--- config.mk ---
export PLATFORM = ihp-sg13g2
export DESIGN_NAME = z16_seq_ctrl
export DESIGN_NICKNAME = d
export VERILOG_FILES = /design/src/rtl/z16_pkg.sv /design/src/rtl/z16_req_timeout.sv /design/src/rtl/z16_seq_ctrl.sv
export SDC_FILE = /design/constraint.sdc
export NUM_CORES = 1
export LEC_CHECK = 0
export BUFFER_PORTS_ARGS = -buffer_cell sg13g2_buf_2
export CAP_MARGIN = 40
export CELL_PAD_IN_SITES_DETAIL_PLACEMENT = 1
export CELL_PAD_IN_SITES_GLOBAL_PLACEMENT = 1
export CORE_AREA = 22 22 133 136
export CTS_CLUSTER_SIZE = 4
export DETAILED_ROUTE_END_ITERATION = 16
export DIE_AREA = 0 0 155 158
export GPL_TIMING_DRIVEN = 0
export PLACE_DENSITY = 0.81
export SYNTH_ARGS = -nofsm -noshare
export SYNTH_HDL_FRONTEND = slang
export SYNTH_SLANG_ARGS = --single-unit
--- constraint.sdc ---
create_clock -name i_clk -period 3.7 [get_ports i_clk]
set_clock_uncertainty 0.1 [all_clocks]
set_input_delay 0.74 -clock i_clk [delete_from_list [all_inputs] [get_ports i_clk]]
set_output_delay 0.74 -clock i_clk [all_outputs]
set_load 0.01 [all_outputs]
--- src/rtl/z16_pkg.sv ---
// Z16 sequencer shared definitions: state encoding, opcode map, PC step
// and small decode helpers used by the sequencer control path.
package z16_pkg;

  localparam int unsigned PC_W  = 16;
  localparam int unsigned OP_W  = 4;
  localparam int unsigned ST_W  = 3;
  localparam int unsigned CNT_W = 16;

  typedef enum logic [ST_W-1:0] {
    ST_IDLE   = 3'd0,
    ST_FETCH  = 3'd1,
    ST_DECODE = 3'd2,
    ST_EXEC   = 3'd3,
    ST_MEM    = 3'd4,
    ST_WB     = 3'd5,
    ST_HALT   = 3'd6
  } state_e;

  localparam logic [OP_W-1:0] OP_ADDI  = 4'h9;
  localparam logic [OP_W-1:0] OP_LOAD  = 4'hA;
  localparam logic [OP_W-1:0] OP_STORE = 4'hB;
  localparam logic [OP_W-1:0] OP_BR_LO = 4'hC;
  localparam logic [OP_W-1:0] OP_BR_HI = 4'hE;
  localparam logic [OP_W-1:0] OP_HALT  = 4'hF;

  localparam logic [PC_W-1:0] PC_STEP = 16'd2;

  // What EXEC does with an opcode.
  typedef enum logic [1:0] {
    CLS_ALU    = 2'd0,
    CLS_MEM    = 2'd1,
    CLS_BRANCH = 2'd2,
    CLS_HALT   = 2'd3
  } op_class_e;

  function automatic op_class_e classify(input logic [OP_W-1:0] op);
    op_class_e cls;
    cls = CLS_HALT;
    if (op <= OP_ADDI) begin
      cls = CLS_ALU;
    end else if (op >= OP_LOAD && op <= OP_STORE) begin
      cls = CLS_MEM;
    end else if (op >= OP_BR_LO && op <= OP_BR_HI) begin
      cls = CLS_BRANCH;
    end else if (op == OP_HALT) begin
      cls = CLS_HALT;
    end
    return cls;
  endfunction

  // Instructions are halfword aligned; a branch target never lands on an odd byte.
  function automatic logic [PC_W-1:0] align_pc(input logic [PC_W-1:0] addr);
    return {addr[PC_W-1:1], 1'b0};
  endfunction

endpackage

--- src/rtl/z16_req_timeout.sv ---
// Wait counter for an outstanding memory request; flags expiry on the
// last allowed unacknowledged cycle.
module z16_req_timeout
  import z16_pkg::*;
#(
  parameter int unsigned TIMEOUT_CYCLES = 16
) (
  input  logic clk,
  input  logic rst_n,
  input  logic clr,
  input  logic en,
  output logic expire_c
);

  localparam int unsigned TO_W = $clog2(TIMEOUT_CYCLES) + 1;
  localparam logic [TO_W-1:0] LAST = TO_W'(TIMEOUT_CYCLES - 1);

  logic [TO_W-1:0] count;

  // Saturates at LAST; the sequencer leaves the request state on expiry anyway.
  always_ff @(posedge clk) begin
    if (!rst_n) begin
      count <= '0;
    end else if (clr) begin
      count <= '0;
    end else if (en && (count != LAST)) begin
      count <= count + TO_W'(1);
    end
  end

  assign expire_c = en && (count == LAST);

endmodule

--- src/rtl/z16_seq_ctrl.sv ---
// Z16 multi-cycle sequencer: walks each instruction through fetch, decode,
// execute, memory and write-back, owning the PC and the shared memory port.
module z16_seq_ctrl
  import z16_pkg::*;
#(
  parameter logic [15:0] PC_RESET       = 16'h0000,
  parameter int unsigned TIMEOUT_CYCLES = 16
) (
  input  logic            i_clk,
  input  logic            i_rst_n,
  input  logic            i_run,
  input  logic [OP_W-1:0] i_opcode,
  input  logic            i_rd_wen,
  input  logic            i_mem_wen,
  input  logic            i_branch_taken,
  input  logic [PC_W-1:0] i_branch_target,
  input  logic            i_mem_ack,
  output logic            o_mem_req,
  output logic            o_mem_we,
  output logic            o_mem_sel_data,
  output logic            o_ir_load,
  output logic            o_rf_wen,
  output logic [PC_W-1:0] o_pc,
  output logic [ST_W-1:0] o_state,
  output logic            o_retire,
  output logic [CNT_W-1:0] o_instr_count,
  output logic            o_halted,
  output logic            o_fault
);

  state_e           state;
  state_e           state_next;
  state_e           boundary_next;
  logic [PC_W-1:0]  pc;
  logic [PC_W-1:0]  pc_next;
  logic [PC_W-1:0]  pc_seq;
  logic [CNT_W-1:0] instr_count;
  logic             fault;
  op_class_e        op_class;

  logic req_c;
  logic mem_we_c;
  logic sel_data_c;
  logic ir_load_c;
  logic rf_wen_c;
  logic retire_c;
  logic fault_set_c;
  logic expire_c;

  // Request is a pure function of state so the wait counter never loops back
  // through the next-state logic.
  assign req_c         = (state == ST_FETCH) || (state == ST_MEM);
  assign boundary_next = i_run ? ST_FETCH : ST_IDLE;
  assign pc_seq        = pc + PC_STEP;
  assign op_class      = classify(i_opcode);

  z16_req_timeout #(
    .TIMEOUT_CYCLES(TIMEOUT_CYCLES)
  ) u_timeout (
    .clk     (i_clk),
    .rst_n   (i_rst_n),
    .clr     (!req_c || i_mem_ack),
    .en      (req_c && !i_mem_ack),
    .expire_c(expire_c)
  );

  always_ff @(posedge i_clk) begin
    if (!i_rst_n) begin
      state <= ST_IDLE;
    end else begin
      state <= state_next;
    end
  end

  always_comb begin
    state_next  = state;
    pc_next     = pc;
    mem_we_c    = 1'b0;
    sel_data_c  = 1'b0;
    ir_load_c   = 1'b0;
    rf_wen_c    = 1'b0;
    retire_c    = 1'b0;
    fault_set_c = 1'b0;

    case (state)
      ST_IDLE: begin
        if (i_run) begin
          state_next = ST_FETCH;
        end
      end

      ST_FETCH: begin
        if (i_mem_ack) begin
          ir_load_c  = 1'b1;
          state_next = ST_DECODE;
        end else if (expire_c) begin
          fault_set_c = 1'b1;
          state_next  = ST_HALT;
        end
      end

      ST_DECODE: begin
        state_next = ST_EXEC;
      end

      ST_EXEC: begin
        case (op_class)
          CLS_ALU:    state_next = ST_WB;
          CLS_MEM:    state_next = ST_MEM;
          CLS_BRANCH: begin
            retire_c   = 1'b1;
            pc_next    = i_branch_taken ? align_pc(i_branch_target) : pc_seq;
            state_next = boundary_next;
          end
          default:    state_next = ST_HALT;
        endcase
      end

      // Load/store data phase; stores retire here, loads continue to write-back.
      ST_MEM: begin
        sel_data_c = 1'b1;
        mem_we_c   = i_mem_wen;
        if (i_mem_ack) begin
          if (i_opcode == OP_STORE) begin
            retire_c   = 1'b1;
            pc_next    = pc_seq;
            state_next = boundary_next;
          end else begin
            state_next = ST_WB;
          end
        end else if (expire_c) begin
          fault_set_c = 1'b1;
          state_next  = ST_HALT;
        end
      end

      ST_WB: begin
        rf_wen_c   = i_rd_wen;
        retire_c   = 1'b1;
        pc_next    = pc_seq;
        state_next = boundary_next;
      end

      ST_HALT: begin
        state_next = ST_HALT;
      end

      default: begin
        state_next = ST_IDLE;
      end
    endcase
  end

  always_ff @(posedge i_clk) begin
    if (!i_rst_n) begin
      pc          <= PC_RESET;
      instr_count <= '0;
      fault       <= 1'b0;
    end else begin
      pc <= pc_next;
      if (retire_c) begin
        instr_count <= instr_count + CNT_W'(1);
      end
      if (fault_set_c) begin
        fault <= 1'b1;
      end
    end
  end

  assign o_mem_req      = req_c;
  assign o_mem_we       = mem_we_c;
  assign o_mem_sel_data = sel_data_c;
  assign o_ir_load      = ir_load_c;
  assign o_rf_wen       = rf_wen_c;
  assign o_retire       = retire_c;
  assign o_pc           = pc;
  assign o_state        = state;
  assign o_instr_count  = instr_count;
  assign o_halted       = (state == ST_HALT);
  assign o_fault        = fault;

endmodule
==> results_tabular.tex <==
\begin{tabular}{lr}
\hline
Metric & Value \\
\hline
\multicolumn{2}{l}{\textbf{Synthesis}} \\
Synthesized area per cell & 14.4 µm² \\
Share of synthesized area occupied by flip-flops and latches & 0.408 \\
Number of flip-flops and latches in the synthesized netlist & 40 \\
Area of the mapped netlist & 0.00481 mm² \\
Synthesized instance count & 334 \\
Synth Warn \# & 1 \\
Primary flip-flop cell chosen by synthesis mapping & sg13g2\_dfrbpq\_1 \\
Count of different cell masters after synthesis & 33 \\
\multicolumn{2}{l}{\textbf{Clock network}} \\
CTS Buf Count & 9 \\
Clock slew seen by the registers of the worst setup and hold paths & 0.04 ns \\
Number of clock sinks seen by CTS & 40 \\
Setup repair bufs after CTS & 0 \\
Number of H-tree branching levels & 3 \\
CTS Buffer Depth & 2 \\
TritonCTS clock tree & done \\
Post-cts hold buffer count & 0 \\
Source-to-sink clock delay at the later pin of the worst-skew pair & 0.23 ns \\
Root buffer cell & sg13g2\_buf\_4 \\
Resized cells post-CTS & 0 \\
\multicolumn{2}{l}{\textbf{Worst setup path}} \\
CP max FO & 8 \\
Category of the worst setup path capture point & primary output \\
Worst Path Class, Setup & input port to primary output \\
CP Data Required Time & 2.86 ns \\
Crit start category & input port \\
Critical path data arrival time & 1.56 ns \\
\multicolumn{2}{l}{\textbf{Placement}} \\
DP Wirelength & 10500 µm \\
Count of buffers inserted at the top-level ports & 66 \\
Total placed cells including tap cells & 461 \\
Last weighted congestion value of the routability-driven placer & 0.499 \\
\multicolumn{2}{l}{\textbf{Timing}} \\
Actual transition at the worst max-transition pin & 0.398 ns \\
Worst-case headroom to the max-slew limit & 0.841 \\
Unrepaired setup endpoints after global routing & false \\
Number of failing setup endpoints in the final timing report & 0 \\
Summed negative setup slack over all endpoints & 0 ns \\
Max-slew violation count & 0 \\
Clock period minus worst slack & 2.40 ns \\
Number of max-fanout violations in the final report & 0 \\
Max frequency & 0.417 GHz \\
Final-report hold violation count & 0 \\
Share of the clock period used by the worst path & 0.648 \\
\multicolumn{2}{l}{\textbf{Routing}} \\
Antenna Violating Nets Remaining & 0 \\
Avg Vias per Cell & 6.13 \\
Routed via count & 2882 \\
Drt wl/cell & 28.3 µm \\
Detailed Routing Iterations Pass 1 & 4 \\
DR iter-0 viols & 194 \\
Routed WL & 13300 µm \\
Number of DRC violations after detailed routing & 0 \\
\multicolumn{2}{l}{\textbf{GRT}} \\
Largest net degree at the start of global routing & 9 \\
Total global routing overflow & 0 \\
Initial antenna violation count & 0 \\
Vias in the first global route & 2996 \\
GRT Util Overall & 0.0736 \\
First-pass GRT wire length & 20200 µm \\
\multicolumn{2}{l}{\textbf{Run}} \\
Maximum Capacitance Violations & 0 \\
\multicolumn{2}{l}{\textbf{Pwr}} \\
Power density over the cells & 146 mW/mm² \\
Worst VDD drop & 1.47 mV \\
Leakage power of the design & 362 nW \\
\multicolumn{2}{l}{\textbf{Layout}} \\
Commonest cells after routing, fill and taps aside & 71 x sg13g2\_buf\_2, 40 x sg13g2\_dfrbpq\_1, 40 x sg13g2\_tiehi \\
Number of fill cells in the layout & 905 \\
Final std cells w/o fill & 470 \\
Proportion of layout cells with a drive suffix above 1 & 0.185 \\
Number of antenna diodes & 0 \\
Area Growth Syn to Fin & 24.4\% \\
Post-layout util & 0.492 \\
Commonest non-fill, non-tap cell in the layout & sg13g2\_buf\_2 \\
Number of nets in the layout & 499 \\
\multicolumn{2}{l}{\textbf{Die}} \\
Die height & 158 µm \\
Placeable Area & 0.0122 mm² \\
Floorplan row count & 29 \\
Number of tap cells added at floorplan & 0 \\
Die footprint & 0.0245 mm² \\
Chip width & 155 µm \\
Starting utilization of the core area & 0.396 \\
I/O pin count & 70 \\
\multicolumn{2}{l}{\textbf{Worst hold path}} \\
Worst min path class & flip-flop to flip-flop \\
\multicolumn{2}{l}{\textbf{Status}} \\
Run status & finished, final reports clean \\
\hline
\end{tabular}
[worst paths after layout]
| check | startpoint | end | slack [ns] | cells past startpoint |
|---|---|---|---|---|
| worst max-delay path | i_opcode[3] | o_retire | 1.30 | 8 |
| worst min-delay path | u_timeout.count[4] | u_timeout.count[4] | 0.20 | 1 |
| worst max register to register | o_state[2] | o_pc[2] | 1.80 | 11 |
| worst min register to register | u_timeout.count[4] | u_timeout.count[4] | 0.20 | 1 |
[Yosys cell counts (3+ instances only)]
library cell / count / area [µm²]
sg13g2_dfrbpq_1: 40 / 1960
sg13g2_nor2_1: 34 / 247
sg13g2_a21oi_1: 28 / 254
sg13g2_nand4_1: 24 / 261
sg13g2_o21ai_1: 24 / 218
sg13g2_and2_1: 23 / 209
sg13g2_nand2_1: 20 / 145
sg13g2_nand3_1: 15 / 136
sg13g2_buf_1: 12 / 87.1
sg13g2_nor3_1: 12 / 109
sg13g2_inv_1: 11 / 59.9
sg13g2_nand3b_1: 9 / 114
sg13g2_mux2_1: 8 / 145
sg13g2_nor2b_1: 8 / 72.6
sg13g2_nor4_1: 8 / 87.1
sg13g2_a22oi_1: 7 / 75.9
sg13g2_a21o_1: 6 / 76.2
sg13g2_and4_1: 5 / 72.6
sg13g2_buf_2: 5 / 45.4
sg13g2_nand2b_1: 5 / 45.4
sg13g2_or2_1: 5 / 45.4
sg13g2_and3_1: 4 / 50.8
sg13g2_buf_4: 4 / 58.1
sg13g2_or3_1: 3 / 38.1
sg13g2_or4_1: 3 / 43.5
[state kept, by name, summed over array words and instances (netlist names)]
| name | cells |
|---|---|
| o_fault | 1 |
| o_instr_count | 16 |
| o_pc | 15 |
| o_state | 3 |
| u_timeout.count | 5 |
[cell families after synthesis]
group / count (synthesis) / synth area share
other cells: 2 / 0.00302
compound gates: 67 / 0.136
xor+xnor: 4 / 0.0121
simple gates: 179 / 0.352
buf+inv: 34 / 0.0592
mux: 8 / 0.0302
flops: 40 / 0.408
[routing by layer]
layer	global-route usage	up-vias	routed length (µm)
Metal4	0.000578	2	399
Metal5	0	-	17
Metal1	-	1464	-
Metal3	0.108	76	5560
Metal2	0.198	1340	7340
[worst max-delay path, stage by stage]
cell and delay, ns:
sg13g2_buf_2 0.06, sg13g2_nor2b_1 0.15, sg13g2_nand4_1 0.14, sg13g2_and3_1 0.10
sg13g2_buf_2 0.10, sg13g2_inv_4 0.06, sg13g2_buf_2 0.10, sg13g2_buf_2 0.09
[through the flow]
step | setup WS, ns | cell area, µm² | power, mW | hold slack (ns)
floorplan | 1.55 | 5090 | 0.649 | 0.172
global placement | 1.22 | 5690 | 0.680 | 0.189
detailed placement | 1.30 | 5850 | 0.687 | 0.188
CTS | 1.29 | 5980 | 0.878 | 0.203
global route | 1.21 | 5980 | 0.902 | 0.215
finish | 1.30 | 5980 | 0.871 | 0.201
[final cells by class]
type | instances | area, µm² | area share
Buffer | 22 | 214 | 0.0358
Timing Repair Buffer | 88 | 758 | 0.127
Tie cell | 41 | 298 | 0.0498
Multi-Input combinational cell | 258 | 2550 | 0.426
Sequential cell | 40 | 1960 | 0.328
Clock buffer | 9 | 131 | 0.0218
Inverter | 12 | 70.8 | 0.0118
[power breakdown]
group,internal [mW],switching [mW]
registers,0.590,0.00727
clock network,0.0893,0.0999
logic,0.0336,0.0499
total,0.713,0.157
No activity file was read; power rests on OpenSTA's default activity.
